File: src/rtl/muldiv_pkg.sv
// Shared types and helpers for the iterative RV32M multiply/divide unit.
// Operation codes match the instruction's funct3 field.
package muldiv_pkg;

  typedef enum logic [2:0] {
    OP_MUL    = 3'b000,
    OP_MULH   = 3'b001,
    OP_MULHSU = 3'b010,
    OP_MULHU  = 3'b011,
    OP_DIV    = 3'b100,
    OP_DIVU   = 3'b101,
    OP_REM    = 3'b110,
    OP_REMU   = 3'b111
  } md_op_e;

  typedef enum logic [1:0] {
    IDLE = 2'd0,
    CALC = 2'd1,
    DONE = 2'd2
  } md_state_e;

  localparam int MD_ITERATIONS = 32;

  function automatic logic is_div(input md_op_e op);
    return op inside {OP_DIV, OP_DIVU, OP_REM, OP_REMU};
  endfunction

  function automatic logic is_rem(input md_op_e op);
    return op inside {OP_REM, OP_REMU};
  endfunction

  function automatic logic op_signed_a(input md_op_e op);
    return op inside {OP_MUL, OP_MULH, OP_MULHSU, OP_DIV, OP_REM};
  endfunction

  function automatic logic op_signed_b(input md_op_e op);
    return op inside {OP_MUL, OP_MULH, OP_DIV, OP_REM};
  endfunction

endpackage

File: src/rtl/e_muldiv_core.sv
// Iteration datapath: shift-add multiplier and restoring divider on unsigned
// magnitudes. Both advance on every step; the parent picks the result.
module e_muldiv_core
  import muldiv_pkg::*;
#(
  parameter int DATA_WIDTH = 32
) (
  input  logic                    clk,
  input  logic                    rst,
  input  logic                    load,
  input  logic                    step,
  input  logic [DATA_WIDTH-1:0]   a_mag,
  input  logic [DATA_WIDTH-1:0]   b_mag,
  output logic [2*DATA_WIDTH-1:0] product,
  output logic [DATA_WIDTH-1:0]   quotient,
  output logic [DATA_WIDTH-1:0]   remainder
);

  localparam int W = DATA_WIDTH;

  logic [2*W-1:0] prod_q;
  logic [W-1:0]   mcand_q;
  logic [W-1:0]   dvsr_q;
  logic [W-1:0]   quot_q;
  logic [W-1:0]   rem_q;

  logic [W:0]     mul_sum;
  logic [W:0]     div_shift;
  logic [W:0]     div_diff;
  logic           div_take;

  // Multiplier occupies the low half of prod_q and is consumed LSB first.
  assign mul_sum   = {1'b0, prod_q[2*W-1:W]} + (prod_q[0] ? {1'b0, mcand_q} : '0);
  assign div_shift = {rem_q, quot_q[W-1]};
  assign div_diff  = div_shift - {1'b0, dvsr_q};
  // A clear top bit means the shifted remainder was at least the divisor.
  assign div_take  = ~div_diff[W];

  always_ff @(posedge clk) begin
    if (rst) begin
      prod_q  <= '0;
      mcand_q <= '0;
      dvsr_q  <= '0;
      quot_q  <= '0;
      rem_q   <= '0;
    end else if (load) begin
      prod_q  <= {{W{1'b0}}, b_mag};
      mcand_q <= a_mag;
      dvsr_q  <= b_mag;
      quot_q  <= a_mag;
      rem_q   <= '0;
    end else if (step) begin
      prod_q  <= {mul_sum, prod_q[W-1:1]};
      rem_q   <= div_take ? div_diff[W-1:0] : div_shift[W-1:0];
      quot_q  <= {quot_q[W-2:0], div_take};
    end
  end

  assign product   = prod_q;
  assign quotient  = quot_q;
  assign remainder = rem_q;

endmodule

File: src/rtl/e_muldiv_unit.sv
// Execute-stage RV32M unit: accepts an M instruction, stalls the pipeline for
// 32 iterations, then presents a sign-corrected result for one cycle.
module e_muldiv_unit
  import muldiv_pkg::*;
#(
  parameter int DATA_WIDTH = 32
) (
  input  logic                  clk,
  input  logic                  rst,
  input  logic                  E_md_start,
  input  logic [2:0]            E_md_op,
  input  logic [DATA_WIDTH-1:0] E_r_out1,
  input  logic [DATA_WIDTH-1:0] E_r_out2,
  input  logic [4:0]            E_rd,
  input  logic                  E_flush,
  output logic                  E_md_stall,
  output logic                  E_md_done,
  output logic [DATA_WIDTH-1:0] E_md_result,
  output logic [4:0]            E_md_rd
);

  localparam int W = DATA_WIDTH;

  md_state_e      state;
  logic [4:0]     count;
  md_op_e         op_q;
  logic [4:0]     rd_q;
  logic           res_neg_q;
  logic           div_zero_q;
  logic [W-1:0]   result_hold;
  logic [4:0]     rd_hold;

  md_op_e         op_in;
  logic           accept;
  logic           last_iter;
  logic           a_neg;
  logic           b_neg;
  logic [W-1:0]   a_mag;
  logic [W-1:0]   b_mag;

  logic [2*W-1:0] product;
  logic [W-1:0]   quotient;
  logic [W-1:0]   remainder;
  logic [2*W-1:0] prod_s;
  logic [W-1:0]   quot_s;
  logic [W-1:0]   rem_s;
  logic [W-1:0]   sel_result;

  assign op_in     = md_op_e'(E_md_op);
  assign accept    = (state == IDLE) && E_md_start && !E_flush;
  assign last_iter = (count == 5'(MD_ITERATIONS - 1));

  // 0x80000000 negates to itself, which is its correct unsigned magnitude.
  assign a_neg = op_signed_a(op_in) && E_r_out1[W-1];
  assign b_neg = op_signed_b(op_in) && E_r_out2[W-1];
  assign a_mag = a_neg ? -E_r_out1 : E_r_out1;
  assign b_mag = b_neg ? -E_r_out2 : E_r_out2;

  e_muldiv_core #(
    .DATA_WIDTH(W)
  ) u_core (
    .clk       (clk),
    .rst       (rst),
    .load      (accept),
    .step      (state == CALC),
    .a_mag     (a_mag),
    .b_mag     (b_mag),
    .product   (product),
    .quotient  (quotient),
    .remainder (remainder)
  );

  always_ff @(posedge clk) begin
    if (rst) begin
      state       <= IDLE;
      count       <= '0;
      op_q        <= OP_MUL;
      rd_q        <= '0;
      res_neg_q   <= 1'b0;
      div_zero_q  <= 1'b0;
      result_hold <= '0;
      rd_hold     <= '0;
    end else begin
      case (state)
        IDLE: begin
          if (accept) begin
            state      <= CALC;
            count      <= '0;
            op_q       <= op_in;
            rd_q       <= E_rd;
            res_neg_q  <= is_rem(op_in) ? a_neg : (a_neg ^ b_neg);
            div_zero_q <= is_div(op_in) && (E_r_out2 == '0);
          end
        end
        CALC: begin
          if (E_flush) begin
            state <= IDLE;
          end else begin
            count <= count + 5'd1;
            if (last_iter) state <= DONE;
          end
        end
        DONE: begin
          state <= IDLE;
          if (!E_flush) begin
            result_hold <= sel_result;
            rd_hold     <= rd_q;
          end
        end
        default: state <= IDLE;
      endcase
    end
  end

  always_comb begin
    prod_s     = res_neg_q ? -product : product;
    quot_s     = res_neg_q ? -quotient : quotient;
    rem_s      = res_neg_q ? -remainder : remainder;
    sel_result = '0;
    case (op_q)
      OP_MUL:                       sel_result = prod_s[W-1:0];
      OP_MULH, OP_MULHSU, OP_MULHU: sel_result = prod_s[2*W-1:W];
      OP_DIV, OP_DIVU:              sel_result = div_zero_q ? '1 : quot_s;
      OP_REM, OP_REMU:              sel_result = rem_s;
      default:                      sel_result = '0;
    endcase
  end

  // Result is live in DONE and held afterwards until the next completion.
  assign E_md_done   = (state == DONE) && !E_flush;
  assign E_md_stall  = accept || (state == CALC);
  assign E_md_result = (state == DONE) ? sel_result : result_hold;
  assign E_md_rd     = (state == DONE) ? rd_q : rd_hold;

endmodule

File: config.mk
export PLATFORM = asap7
export DESIGN_NAME = e_muldiv_unit
export DESIGN_NICKNAME = d
export VERILOG_FILES = /design/src/rtl/muldiv_pkg.sv /design/src/rtl/e_muldiv_core.sv /design/src/rtl/e_muldiv_unit.sv
export SDC_FILE = /design/constraint.sdc
export NUM_CORES = 1
export LEC_CHECK = 0
export BUFFER_PORTS_ARGS = -buffer_cell BUFx4_ASAP7_75t_R
export CAP_MARGIN = 20
export CORE_MARGIN = 2
export CORE_UTILIZATION = 30
export CORNER = BC
export CTS_CLUSTER_SIZE = 40
export DETAILED_ROUTE_END_ITERATION = 10
export GPL_TIMING_DRIVEN = 1
export MAX_ROUTING_LAYER = M5
export PLACE_DENSITY = 0.52
export SLEW_MARGIN = 10
export SYNTH_ARGS = -nofsm -noshare
export SYNTH_HDL_FRONTEND = slang
export SYNTH_SLANG_ARGS = --single-unit
File: constraint.sdc
# times in ps, capacitances in fF
create_clock -name clk -period 1090 [get_ports clk]
set_input_delay 54.5 -clock clk [delete_from_list [all_inputs] [get_ports clk]]
set_output_delay 54.5 -clock clk [all_outputs]
set_load 1 [all_outputs]
Yosys cells after proc, flatten, opt, wreduce, memory -nomap -nowiden
Cells that the tools add are included.
{ "totals": {"input_bits": 76, "regBits": 246, "elab_cells": 93, "out_inout_bits": 39} }
{ "op_classes": {"addsub": 8, "reduce_logical": 26, "mux": 23, "n_bitwise": 3, "n_eq_ne": 19} }
{ "ops": {"columns": ["cell", "count"], "rows": [
  ["$mux 32", 12],
  ["$neg 32->32", 4],
  ["$pmux 32 s4", 1],
  ["$mux 64", 1],
  ["$neg 64->64", 1],
  ["$add 32x32->33", 1],
  ["$sub 33x32->33", 1],
  ["$logic_not 32->1", 1],
  ["$eq 3x3->1 const B", 8],
  ["$mux 5", 3],
  ["$pmux 5 s2", 1],
  ["$eq 3x2->1 const B", 3],
  ["$reduce_bool 4->1", 2],
  ["$eq 3x1->1 const B", 2],
  ["$logic_and 1x1->1", 6],
  ["$logic_not 3->1", 2],
  ["$mux 2", 3],
  ["$reduce_and 2->1", 3],
  ["$reduce_bool 2->1", 3],
  ["$reduce_or 2->1", 3],
  ["$add 5x1->5 const B", 1],
  ["$eq 5x5->1 const B", 1],
  ["$reduce_bool 5->1", 1],
  ["$ne 2x2->1 const B", 2],
  ["12 further kinds", 13]
]} }

Longest topological paths before layout
Gate-level depths: netlist of run 1.
{ "logic_depth": {"word_depth": 5, "ltp_mapped": 18} }

Cells and area by module
From an unflattened synthesis of run 1, not the netlist that was laid out.
{ "hier_totals": {"cells_unflattened": 2987, "hier_area_um2": 350.693} }
{ "by_module_without_submodules": {"columns": ["mod", "seq_area_each_um2", "cells_each", "instances", "area_each_um2"], "rows": [
  ["e_muldiv_core", 55.987, 1820, 1, 214.690],
  ["e_muldiv_unit", 15.746, 1167, 1, 136.002]
]} }

Worst setup path after synthesis of run 1
OpenSTA, ideal clock, no wires.
{ "synth_timing": {"path_kind": "register -> register", "from": "register u_core.prod_q[0] (netlist: u_core.product[0])", "to": "register u_core.prod_q[59] (netlist: u_core.product[59])", "stages_incl_launch_ff": 19, "arrival_ps": 464.6, "n_path_buf": 6, "setup_ps": 15.1, "setup_slack_ps": 610.3, "period_less_slack_ps": 479.7, "cell_sequence": "DFFHQNx1 BUFx2 BUFx2 BUFx2 BUFx2 BUFx2 BUFx2 OR2x2 FAx1 INVx1 OA21x2 OR3x1 AO33x2 AO21x1 OA21x2 OAI21x1 AO21x1 AND5x1 OR4x1"} }
{ "synth_between": {"elab_chain_len": 2} }
{ "synth_lines": {"columns": ["element", "line_no", "text"], "rows": [
  ["from (decl)", "e_muldiv_core.sv:21", "logic [2*W-1:0] prod_q;"],
  ["from (signal assigned)", "e_muldiv_core.sv:47", "prod_q <= {{W{1'b0}}, b_mag};"],
  ["from (signal assigned)", "e_muldiv_core.sv:53", "prod_q <= {mul_sum, prod_q[W-1:1]};"],
  ["$mux 32", "e_muldiv_core.sv:33", "assign mul_sum = {1'b0, prod_q[2*W-1:W]} + (prod_q[0] ? {1'b0, mcand_q} : '0);"],
  ["$add 32x32->33", "e_muldiv_core.sv:33", null]
]} }
No other way between the ends.
A chain may end at the register's enable or synchronous reset.

Worst setup path in the final report of run 1
{ "layout_timing": {"from": "register u_core.prod_q[0] (netlist: u_core.product[0])", "to": "output port E_md_result[27]"} }
{ "layout_between": {"elab_chain_len": 4} }
{ "layout_lines": {"columns": ["element", "line_no", "text"], "rows": [
  ["$neg 64->64", "e_muldiv_unit.sv:116", "prod_s = res_neg_q ? -product : product;"],
  ["$mux 64", "e_muldiv_unit.sv:116", null],
  ["$pmux 32 s4", "e_muldiv_unit.sv:120", "case (op_q)"],
  ["$mux 32", "e_muldiv_unit.sv:132", "assign E_md_result = (state == DONE) ? sel_result : result_hold;"],
  ["to (decl)", "e_muldiv_unit.sv:18", "output logic [DATA_WIDTH-1:0] E_md_result,"]
]} }
No other way between the ends.

==> out/metrics.yaml, run 1 <==
placement:
  dp.cells: 2794
  dp_slack_ps: 606
  dp_hpwl_um: 7230
  place.gp.congestion: 0.687
  portBuffers: 114
worst_setup_path:
  r2r_start: "state[1]"
  cp.required_ps: 1036
  max_stage_delay_ps: 100
  critical_path_class: "reg2out"
  critPathArrivalTime_ps: 498
  startpoint: "u_core.product[0]"
  cp_cell_sequence: "AND5x1, AND5x1, AND5x1, AND3x1, AND2x2, AND3x1, AO21x1, XNOR2x2, AO21x1, OA21x2, BUFx4"
  slowest_stage: "DFFHQNx2"
  end_kind: "primary output"
  start_kind: "register"
  crit_path_max_fanout: 55
  cp_common_cell: "AND5x1"
sta:
  worst_slack_ps: 538
  slew_headroom_pct: 18.2
  worstMarginPinSlew_ps: 262
  clock.fmax_ghz: 1.81
  hold_viol: 0
  setup_viol: 0
  report.final.slew_viol_count: 0
  finalSetupTns_ps: 0
  period_needed_ps: 552
  rsz0062_at_grt: "false"
  fin_skew_ps: 8.04
  whs_ps: 12.9
  finalCritPeriodShare_pct: 50.6
route:
  vias: 24700
  ant_nets: 0
  drt-m2-wl_um: 4190
  drt_wl_total_um: 9380
  viasPerCell: 8.75
  wl_m3_um: 3930
  wl_per_cell_um: 3.32
  firstDrtPassIters: 4
  m4_length_um: 1120
  drc: 0
  drt-initial-drc-count: 742
pwr:
  p_sw_share_pct: 33.3
  p_int_uw: 788
  pwr-share-seq_pct: 35.0
  netSwitchingPower_uw: 393
  p_per_area_nw_per_um2: 3600
  ir_worst_vdd_mv: 1.69
  p_leak_nw: 230
  combinationalPowerShare_pct: 38.2
  clockPowerShare_pct: 26.8
floorplanning:
  placeableCoreArea_um2: 1040
  start_util_pct: 30.3
  chipHeight_um: 36.3
  dieWidth_um: 36.3
  die-area_um2: 1320
  rows: 119
  io_pins: 115
job:
  max_cap_violations: 0
grt:
  grt_pass1_wl_um: 13400
  grt_overflow: 0
  grt_pass1_vias: 21100
  grt_max_degree: 112
  grtUsageTotal_pct: 10.5
synthesis:
  ys_async_sr_fraction_pct: 0
  synth_top_area_cell: "DFFHQNx1"
  synthTopCellsByArea: "DFFHQNx1 23%, XNOR2x2 12%, AO21x1 7.9%"
  synth.yosys.seq_area_share_pct: 22.9
  syn_area_per_cell_um2: 0.122
  synth_nets: 2651
  synth_top_area_share_pct: 22.9
  ys_warn_count: 1
  ys.flop_type: "DFFHQNx1"
  synth_cell_type_count: 42
  synthCells: 2573
  synth_seq_cells: 246
  netlist_area_um2: 314
hold_path:
  hp-class: "in2reg"
  hp-start: "E_md_op[0]"
run_status:
  status: "completed"
layout:
  final_cells: 2823
  area_delta_synth_final_pct: 4.53
  n_antenna_cell: 0
  drive_gt1_share_pct: 40.1
  layout.nets: 2593
  nFillCells: 4735
cts:
  clk_latency_ps: 70
  postCtsSetupRepairBufs: 0
  cts_resized: 0
  path_clk_slew_ps: 15
  cts_buffers: 16
  hold_buffers: 0
  cts.sinks: 246
  cts_tree: "done"
  clockBufferDepth: 3
  h-tree-depth: 1
  cts-root-buf: "BUFx8"
-- logic make-up (layout without fill, tap and decap cells) --
family / count (synthesis) / count (layout) / share of synthesized area, %
fa+ha+maj: 31 / 31 / 1.34
xor+xnor: 302 / 302 / 15.4
flops: 246 / 246 / 22.9
simple gates: 780 / 780 / 22.6
compound gates: 859 / 859 / 30.8
buf+inv: 355 / 307 / 6.89
-- through the flow --
| stage | total power, mW | cell area, um^2 | utilization, % |
|---|---|---|---|
| 2_1_floorplan | 0.804 | 314 | - |
| 3_3_place_gp | 0.866 | 320 | 30.9 |
| 3_5_place_dp | 0.870 | 320 | 30.9 |
| 4_1_cts | 1.18 | 327 | 31.6 |
| 5_1_grt | 1.21 | 328 | 31.6 |
| 6_report | 1.18 | 328 | 31.6 |
-- routing by layer --
layer | global-route usage (%) | vias up | part of all wire [%]
M6 | - | 0 | 0
M5 | 0.787 | 0 | 1.5
M4 | 3.26 | 86 | 12
M3 | 14.1 | 1564 | 42
M2 | 21.6 | 14000 | 45
M1 | - | 9081 | -
M7 | - | - | 0
-- critical path: cells and delay by family (launching register included) --
family | cells | cell delay, ps
and+or+nand+nor | 6 | 231
DFF | 1 | 100
AOI/OAI and AO/OA | 3 | 49
xor gates and xnor gates | 1 | 25
buffers and inverters | 1 | 19
-- power groups by stage --
stage                     clock network [mW]  registers [mW]  logic [mW]
after floorplan                            0           0.401       0.403
after global placement                     0           0.423       0.443
after detailed placement                   0           0.424       0.446
after CTS                              0.319           0.413       0.447
after global routing                   0.328           0.415       0.465
final                                  0.317           0.413       0.451
-- cells in the final DEF, fill, tap and decap left out, drive strengths merged, types with 3 or more instances in the layout --
master,count
BUF,150
AND5,25
AO32,11
AOI211,26
OAI22,20
NOR2,84
INV,157
AND2,154
AO21,283
AO222,10
AOI22,4
AND4,64
OA211,101
OA222,6
OAI21,34
DFFHQN,246
OR5,14
OR3,94
AND3,117
OA21,163
AOI221,7
OA31,3
AO221,67
AOI21,95
OR2,65
XOR2,71
OA33,5
OR4,33
OA22,6
AO22,10
NAND2,129
XNOR2,231
MAJ,29
AO33,3
-- registers in the layout, summed over array words and instances (netlist names) --
signal / flops
u_core.mcand_q: 32
state: 2
res_neg_q: 1
u_core.remainder: 32
rd_hold: 5
u_core.product: 64
div_zero_q: 1
rd_q: 5
u_core.quotient: 32
op_q: 3
count: 5
result_hold: 32
u_core.dvsr_q: 32
-- area by class of cell --
class / instances / area [um^2] / share of cell area [%]
inverters: 152 / 6.65 / 2.03
repair buffers: 127 / 13.1 / 4.00
clock buffers: 23 / 6.71 / 2.05
multi-input cells: 1972 / 220 / 67.2
flip-flops and latches: 246 / 71.8 / 21.9
clock inverters: 5 / 0.452 / 0.138
well taps: 298 / 8.69 / 2.65
-- cells in the mapped netlist (all sizes together), types with 64 or more instances --
master and instances:
BUF 203, AO21 283, DFFHQN 246, AND2 154, XNOR2 231, NAND2 129
XOR2 71, AO221 67, AND3 117, OA211 101, OA21 163, AND4 64
INV 152, OR3 94, OR2 65, NOR2 84, AOI21 95
-- worst paths after layout --
| path | to | slack (ps) | depth (start not counted) |
|---|---|---|---|
| setup / recovery | E_md_result[27] | 538 | 11 |
| hold reg to reg | u_core.dvsr_q[1] | 42 | 1 |
| hold / removal | op_q[0] | 13 | 2 |
| setup reg to reg | u_core.product[59] | 603 | 7 |
No activity file was read; power rests on OpenSTA's default activity.
==> inputs of run 2 (changes only) <==
--- a/config.mk
+++ b/config.mk
@@ -14,7 +14,7 @@
 export DETAILED_ROUTE_END_ITERATION = 10
 export GPL_TIMING_DRIVEN = 1
 export MAX_ROUTING_LAYER = M5
-export PLACE_DENSITY = 0.52
+export PLACE_DENSITY = 0.54
 export SLEW_MARGIN = 10
 export SYNTH_ARGS = -nofsm -noshare
 export SYNTH_HDL_FRONTEND = slang
==> constraint.sdc (replaced) <==
# times in ps, capacitances in fF
create_clock -name clk -period 460 [get_ports clk]
set_input_delay 23 -clock clk [delete_from_list [all_inputs] [get_ports clk]]
set_output_delay 23 -clock clk [all_outputs]
set_load 1 [all_outputs]
==> run 2 against run 1 <==
Register-to-register slack got worse by 540 ps. Hold slack lost 10 ps. Sequential share of layout area shrank 0.58 points. Via count is 2.0% higher. Combinational power up 140%. First-iteration DRC count is 6.3% higher. Power is 140% higher. Count of clock-buffer cells in the layout grew 3. Final cell count up 3.4%. Sequential power up 140%. Critical path type unchanged. Critical endpoint is now E_md_result[30]. Largest cell class unchanged. Highest routed layer unchanged.
==> out/metrics.yaml, run 2 (synthesis results as in run 1) <==
layout:
  drive_gt1_share_pct: 42.7  # was 40.1%
  area_delta_synth_final_pct: 7.49  # was 4.53%
  n_antenna_cell: 0  # unchanged
  multiInputGateArea_um2: 221  # was 220 um^2
  utilization_pct: 32.5  # was 31.6%
  final_cell_mix: "283 x AO21x1, 239 x DFFHQNx1, 231 x XNOR2x2, 163 x OA21x2, 154 x AND2x2"  # was 283 x AO21x1, 244 x DFFHQNx1, 231 x XNOR2x2, 163 x OA21x2, 154 x AND2x2
  final_cells: 2920  # was 2823
  largest_reg_flops: 64  # unchanged
  layout.nets: 2690  # was 2593
  regArea_um2: 71.9  # was 71.8 um^2
  layout_commonest_cell: "AO21x1"  # unchanged
  nFillCells: 4743  # was 4735
placement:
  portBuffers: 114  # unchanged
  dp_slack_ps: 71.0  # was 606 ps
  place.gp.congestion: 0.654  # was 0.687
  dp_hpwl_um: 7150  # was 7230 um
  dp.cells: 2809  # was 2794
pwr:
  p_leak_nw: 238  # was 230 nW
  pwr-share-seq_pct: 34.1  # was 35.0%
  p_int_mw: 1.93  # was 788 uW
  p_sw_share_pct: 32.7  # was 33.3%
  p_per_area_nw_per_um2: 8490  # was 3600 nW/um^2
  combinationalPowerShare_pct: 38.3  # was 38.2%
  netSwitchingPower_uw: 935  # was 393 uW
  clockPowerShare_pct: 27.7  # was 26.8%
  ir_worst_vdd_mv: 3.97  # was 1.69 mV
cts:
  path_clk_slew_ps: 18  # was 15 ps
  cts.sinks: 246  # unchanged
  cts_buffers: 16  # unchanged
  cts_tree: "done"  # unchanged
  h-tree-depth: 1  # unchanged
  cts-root-buf: "BUFx8"  # unchanged
  clockBufferDepth: 3  # unchanged
  clk_latency_ps: 71  # was 70 ps
worst_setup_path:
  reg2reg_to: "u_core.product[62]"  # was u_core.product[59]
  start_kind: "register"  # unchanged
  rr_worst_depth: 12  # was 7
  end_kind: "primary output"  # unchanged
  crit_family: "simple AND/OR/NAND/NOR gates"  # unchanged
  cp_cell_sequence: "AND5x1, AND5x1, AND5x1, AND3x1, AND5x1, OAI21x1, AO21x1, AO222x2, AOI21x1, AOI21x1, BUFx4"  # was AND5x1, AND5x1, AND5x1, AND3x1, AND2x2, AND3x1, AO21x1, XNOR2x2, AO21x1, OA21x2, BUFx4
  slowest_stage: "DFFHQNx2"  # unchanged
  cp.required_ps: 437  # was 1036 ps
  crit_buf_inv: 1  # unchanged
  max_stage_delay_ps: 55  # was 100 ps
  critPathArrivalTime_ps: 423  # was 498 ps
  critical_path_class: "reg2out"  # unchanged
  cp_common_cell: "AND5x1"  # unchanged
  crit_path_max_fanout: 9  # was 55
  startpoint: "u_core.quotient[0]"  # was u_core.product[0]
  r2r_start: "u_core.product[0]"  # was state[1]
  regToRegSetupSlack_ps: 63  # was 603 ps
route:
  firstDrtPassIters: 6  # was 4
  drt_wl_total_um: 9340  # was 9380 um
  ant_nets: 0  # unchanged
  drc: 0  # unchanged
  wl_per_cell_um: 3.20  # was 3.32 um
  wl_m3_um: 3970  # was 3930 um
  vias: 25200  # was 24.7k
  drt-initial-drc-count: 789  # was 742
  viasPerCell: 8.63  # was 8.75
  m4_length_um: 1060  # was 1120 um
  drt-m2-wl_um: 4210  # was 4190 um
sta:
  clock.fmax_ghz: 2.24
  setup_viol: 0  # unchanged
  finalSetupTns_ps: 0  # unchanged
  slew_headroom_pct: 17.2  # was 18.2%
  worst_slack_ps: 13.8  # was 538 ps
  report.final.slew_viol_count: 0  # unchanged
  finalCritPeriodShare_pct: 97.0
  worstMarginPinSlew_ps: 265  # was 262 ps
  fin_skew_ps: 8.96  # was 8.04 ps
  hold_viol: 0  # unchanged
  rsz0062_at_grt: "false"  # unchanged
  period_needed_ps: 446
grt:
  grtUsageTotal_pct: 10.5  # about the same
  grt_overflow: 0  # unchanged
  grt_pass1_wl_um: 13400  # about the same
  grt_max_degree: 115  # was 112
  grt_pass1_vias: 21600  # was 21.1k
hold_path:
  hp-class: "in2reg"  # unchanged
  min_to: "op_q[0]"  # unchanged
  hp-start: "E_md_op[0]"  # unchanged
  min_path_cells: 4  # was 2
floorplanning:
  die-area_um2: 1320  # unchanged
  placeableCoreArea_um2: 1040  # unchanged
  rows: 119  # unchanged
  chipHeight_um: 36.3  # unchanged
  start_util_pct: 30.3  # unchanged
  dieWidth_um: 36.3  # unchanged
  io_pins: 115  # unchanged
job:
  max_cap_violations: 0  # unchanged
run_status:
  status: "completed"  # unchanged
-- run 2: cell types whose count changed in the layout (fill, tap and decap cells not counted), moves of 3 or more --
cell | previous run | this run
DFFHQNx1 | 244 | 239
BUFx2 | 0 | 79
DFFHQNx2 | 1 | 6
BUFx3 | 10 | 23
BUFx6f | 2 | 8
INVx5 | 3 | 0
-- run 2: worst max path at each step --
| stage | endpoint | depth (start not counted) |
|---|---|---|
| 2_1_floorplan | u_core.product[59] | 18 |
| 3_5_place_dp | E_md_result[29] | 11 |
| 6_report | E_md_result[30] | 11 |
| 5_1_grt | E_md_result[30] | 11 |
| 4_1_cts | E_md_result[29] | 11 |
| 3_3_place_gp | E_md_result[29] | 11 |
-- run 2: worst reg2reg max path, stage by stage (launching register included) --
cell,delay [ps]
DFFHQNx2,51
BUFx3,18
BUFx6f,20
NOR2x1,114
XNOR2x2,31
AND3x1,25
AO21x1,17
AO21x1,17
AND2x2,17
MAJx2,17
AO221x1,19
XNOR2x2,26
AOI21x1,8
-- run 2: what timing repair did --
item,CTS,global route
endpoints found under the hold margin,68,0
resized for setup,3,6
setup buffers,0,5
endpoints found under the setup margin,5,8
hold buffers,76,0
-- run 2: area by class of cell --
cell class,count,share of cell area (%)
clock inverter,2,0.130
sequential,246,21.3
timing repair buffer,224,6.29
inverter,152,1.97
multi-input combinational,1972,65.5
clock buffer,26,2.21
tap,298,2.58
-- run 2: through the flow --
stage / hold slack, ps / power, mW / area [um^2]
floorplan: 29.7 / 1.90 / 314
global placement: 40.7 / 2.06 / 322
detailed placement: 40.9 / 2.07 / 322
CTS: 0.137 / 2.85 / 336
global route: 0.314 / 2.93 / 337
finish: 2.86 / 2.86 / 337
-- run 2: per-layer routing --
| layer | global-route usage [%] | part of all wire, % | vias up |
|---|---|---|---|
| M2 | 21.6 | 45 | 14200 |
| M5 | 0.698 | 1.1 | 0 |
| M4 | 2.81 | 11 | 72 |
| M7 | - | 0 | - |
| M3 | 14.2 | 42 | 1627 |
| M6 | - | 0 | 0 |
| M1 | - | - | 9276 |
-- run 2: power groups by stage --
stage	sequential (mW)	clock (mW)	combinational [mW]
after floorplan	0.949	0	0.956
after global placement	0.998	0	1.06
after detailed placement	0.999	0	1.07
after CTS	0.974	0.796	1.08
after global routing	0.978	0.822	1.13
final	0.975	0.792	1.09
==> inputs of run 3 (changes only) <==
--- a/config.mk
+++ b/config.mk
@@ -8,13 +8,13 @@
 export BUFFER_PORTS_ARGS = -buffer_cell BUFx4_ASAP7_75t_R
 export CAP_MARGIN = 20
 export CORE_MARGIN = 2
-export CORE_UTILIZATION = 30
+export CORE_UTILIZATION = 48
 export CORNER = BC
 export CTS_CLUSTER_SIZE = 40
 export DETAILED_ROUTE_END_ITERATION = 10
 export GPL_TIMING_DRIVEN = 1
 export MAX_ROUTING_LAYER = M5
-export PLACE_DENSITY = 0.54
+export PLACE_DENSITY = 0.74
 export SLEW_MARGIN = 10
 export SYNTH_ARGS = -nofsm -noshare
 export SYNTH_HDL_FRONTEND = slang
==> run 3 against run 2 <==
Combinational power is essentially flat. Sequential cell count is the same. Clock power shrank 20%. Sequential share of layout area grew 0.40 points. Register-to-register slack gained 21 ps. Critical path depth is the same. Wire length shrank 10%. Final cell count shrank 3.1%. Die area shrank 34%. Power shrank 6.4%. Utilization grew 19 points. Highest routed layer unchanged.
==> out/metrics.yaml, run 3 (synthesis results as in run 1) <==
run_status:
  status: "completed"  # unchanged
layout:
  multiInputGateArea_um2: 221  # about the same
  layout.nets: 2664  # was 2690
  n_antenna_cell: 0  # unchanged
  layout_commonest_cell: "AO21x1"  # unchanged
  nFillCells: 3167  # was 4743
  largest_reg_flops: 64  # unchanged
  regArea_um2: 71.8  # was 71.9 um^2
  area_delta_synth_final_pct: 5.45  # was 7.49%
  final_cell_mix: "283 x AO21x1, 241 x DFFHQNx1, 231 x XNOR2x2, 163 x OA21x2, 154 x AND2x2"  # was 283 x AO21x1, 239 x DFFHQNx1, 231 x XNOR2x2, 163 x OA21x2, 154 x AND2x2
  drive_gt1_share_pct: 41.9  # was 42.7%
hold_path:
  hp-class: "in2reg"  # unchanged
sta:
  period_needed_ps: 450  # was 446 ps
  finalSetupTns_ps: 0  # unchanged
  report.final.slew_viol_count: 0  # unchanged
  finalCritPeriodShare_pct: 97.7  # was 97.0%
  hold_viol: 0  # unchanged
  clock.fmax_ghz: 2.22  # was 2.24 GHz
  rsz0062_at_grt: "false"  # unchanged
  worstMarginPinSlew_ps: 279  # was 265 ps
  fin_skew_ps: 7.16  # was 8.96 ps
  setup_viol: 0  # unchanged
  slew_headroom_pct: 12.8  # was 17.2%
cts:
  cts_buffers: 15  # was 16
  h-tree-depth: 1  # unchanged
  clk_latency_ps: 67  # was 71 ps
  cts-root-buf: "BUFx8"  # unchanged
  path_clk_slew_ps: 14  # was 18 ps
  postCtsSetupRepairBufs: 0  # unchanged
  clockBufferDepth: 3  # unchanged
  cts.sinks: 246  # unchanged
  cts_tree: "done"  # unchanged
worst_setup_path:
  start_kind: "register"  # unchanged
  critPathArrivalTime_ps: 427  # was 423 ps
  cp.required_ps: 437  # about the same
  critical_path_class: "reg2out"  # unchanged
  end_kind: "primary output"  # unchanged
  crit_path_max_fanout: 7  # was 9
pwr:
  combinationalPowerShare_pct: 40.1  # was 38.3%
  clockPowerShare_pct: 23.6  # was 27.7%
  p_per_area_nw_per_um2: 8100  # was 8490 nW/um^2
  netSwitchingPower_uw: 915  # was 935 uW
  pwr-share-seq_pct: 36.3  # was 34.1%
  total_power_mw: 2.68  # was 2.86 mW
  p_sw_share_pct: 34.2  # was 32.7%
  ir_worst_vdd_mv: 3.53  # was 3.97 mV
  p_int_mw: 1.76  # was 1.93 mW
  p_leak_nw: 233  # was 238 nW
floorplanning:
  rows: 94  # was 119
  io_pins: 115  # unchanged
  placeableCoreArea_um2: 647  # was 1040 um^2
  dieWidth_um: 29.6  # was 36.3 um
  chipHeight_um: 29.6  # was 36.3 um
  start_util_pct: 48.5  # was 30.3%
  die-area_um2: 874  # was 1320 um^2
route:
  drt_wl_total_um: 8370  # was 9340 um
  drt-initial-drc-count: 842  # was 789
  viasPerCell: 8.85  # was 8.63
  wl_per_cell_um: 2.96  # was 3.20 um
  ant_nets: 0  # unchanged
  vias: 25000  # was 25.2k
  firstDrtPassIters: 4  # was 6
  drc: 0  # unchanged
job:
  max_cap_violations: 0  # unchanged
grt:
  grt_max_degree: 88  # was 115
  grtUsageTotal_pct: 14.3  # was 10.5%
  grt_pass1_wl_um: 12300  # was 13400 um
  grt_overflow: 0  # unchanged
  grt_pass1_vias: 21500  # was 21.6k
placement:
  place.gp.congestion: 0.721  # was 0.654
  portBuffers: 114  # unchanged
  dp_hpwl_um: 6360  # was 7150 um
[run 3: power groups by stage]
| stage | Clock [mW] | Sequential, mW | Combinational [mW] |
|---|---|---|---|
| 2_1_floorplan | 0 | 0.949 | 0.956 |
| 3_3_place_gp | 0 | 0.994 | 1.04 |
| 3_5_place_dp | 0 | 0.996 | 1.05 |
| 4_1_cts | 0.633 | 0.970 | 1.06 |
| 5_1_grt | 0.656 | 0.974 | 1.10 |
| 6_report | 0.632 | 0.972 | 1.08 |
[run 3: path summary, 6_finish.rpt]
| path | startpoint | end | slack (ps) | depth (start not counted) |
|---|---|---|---|---|
| setup / recovery | u_core.product[1] | E_md_result[27] | 10 | 11 |
| setup reg to reg | u_core.product[0] | u_core.product[59] | 84 | 12 |
| hold / removal | rst | u_core.mcand_q[2] | 0.4 | 2 |
| hold reg to reg | u_core.dvsr_q[1] | u_core.dvsr_q[1] | 41 | 1 |
[run 3: layout make-up]
type	count	area share [%]
Sequential cell	246	21.7
Multi-Input combinational cell	1972	66.7
Timing Repair Buffer	199	5.64
Inverter	152	2.01
Clock inverter	7	0.344
Clock buffer	18	1.49
Tap cell	236	2.08
[run 3: repair_timing]
action                     4_1_cts  5_1_grt
setup endpoints to repair        0        6
hold buffers                    60        0
resized for setup                0        5
hold endpoints to repair        48        0
[run 3: layer usage]
metal  global-route usage, %  vias up  wire, um
M1                         -     9221         -
M2                      27.2    13700      3180
M3                      20.6     1966      3770
M4                      4.73      110      1300
M5                      1.08        0       112
M6                         -        0         0
M7                         -        -         0
[run 3: per-stage QoR]
step	instance area, um^2	hold WS, ps	worst slack, ps	instances	utilization [%]
2_1_floorplan	314	29.7	2.39	2573	-
6_report	331	0.427	10.5	2830	51.1
3_3_place_gp	320	40.6	80.0	2745	49.5
3_5_place_dp	320	40.9	76.1	2745	49.5
5_1_grt	331	0.529	3.69	2830	51.1
4_1_cts	330	0.0184	4.57	2830	51.1
[run 3: critical path: stages, from the launching register on]
cell,delay (ps)
DFFHQNx1,56
AND5x2,39
AND5x1,41
AND5x1,45
AND3x1,35
AND2x2,24
AND3x1,23
AO21x1,16
XNOR2x2,25
AO21x1,17
OA21x2,19
BUFx4,19
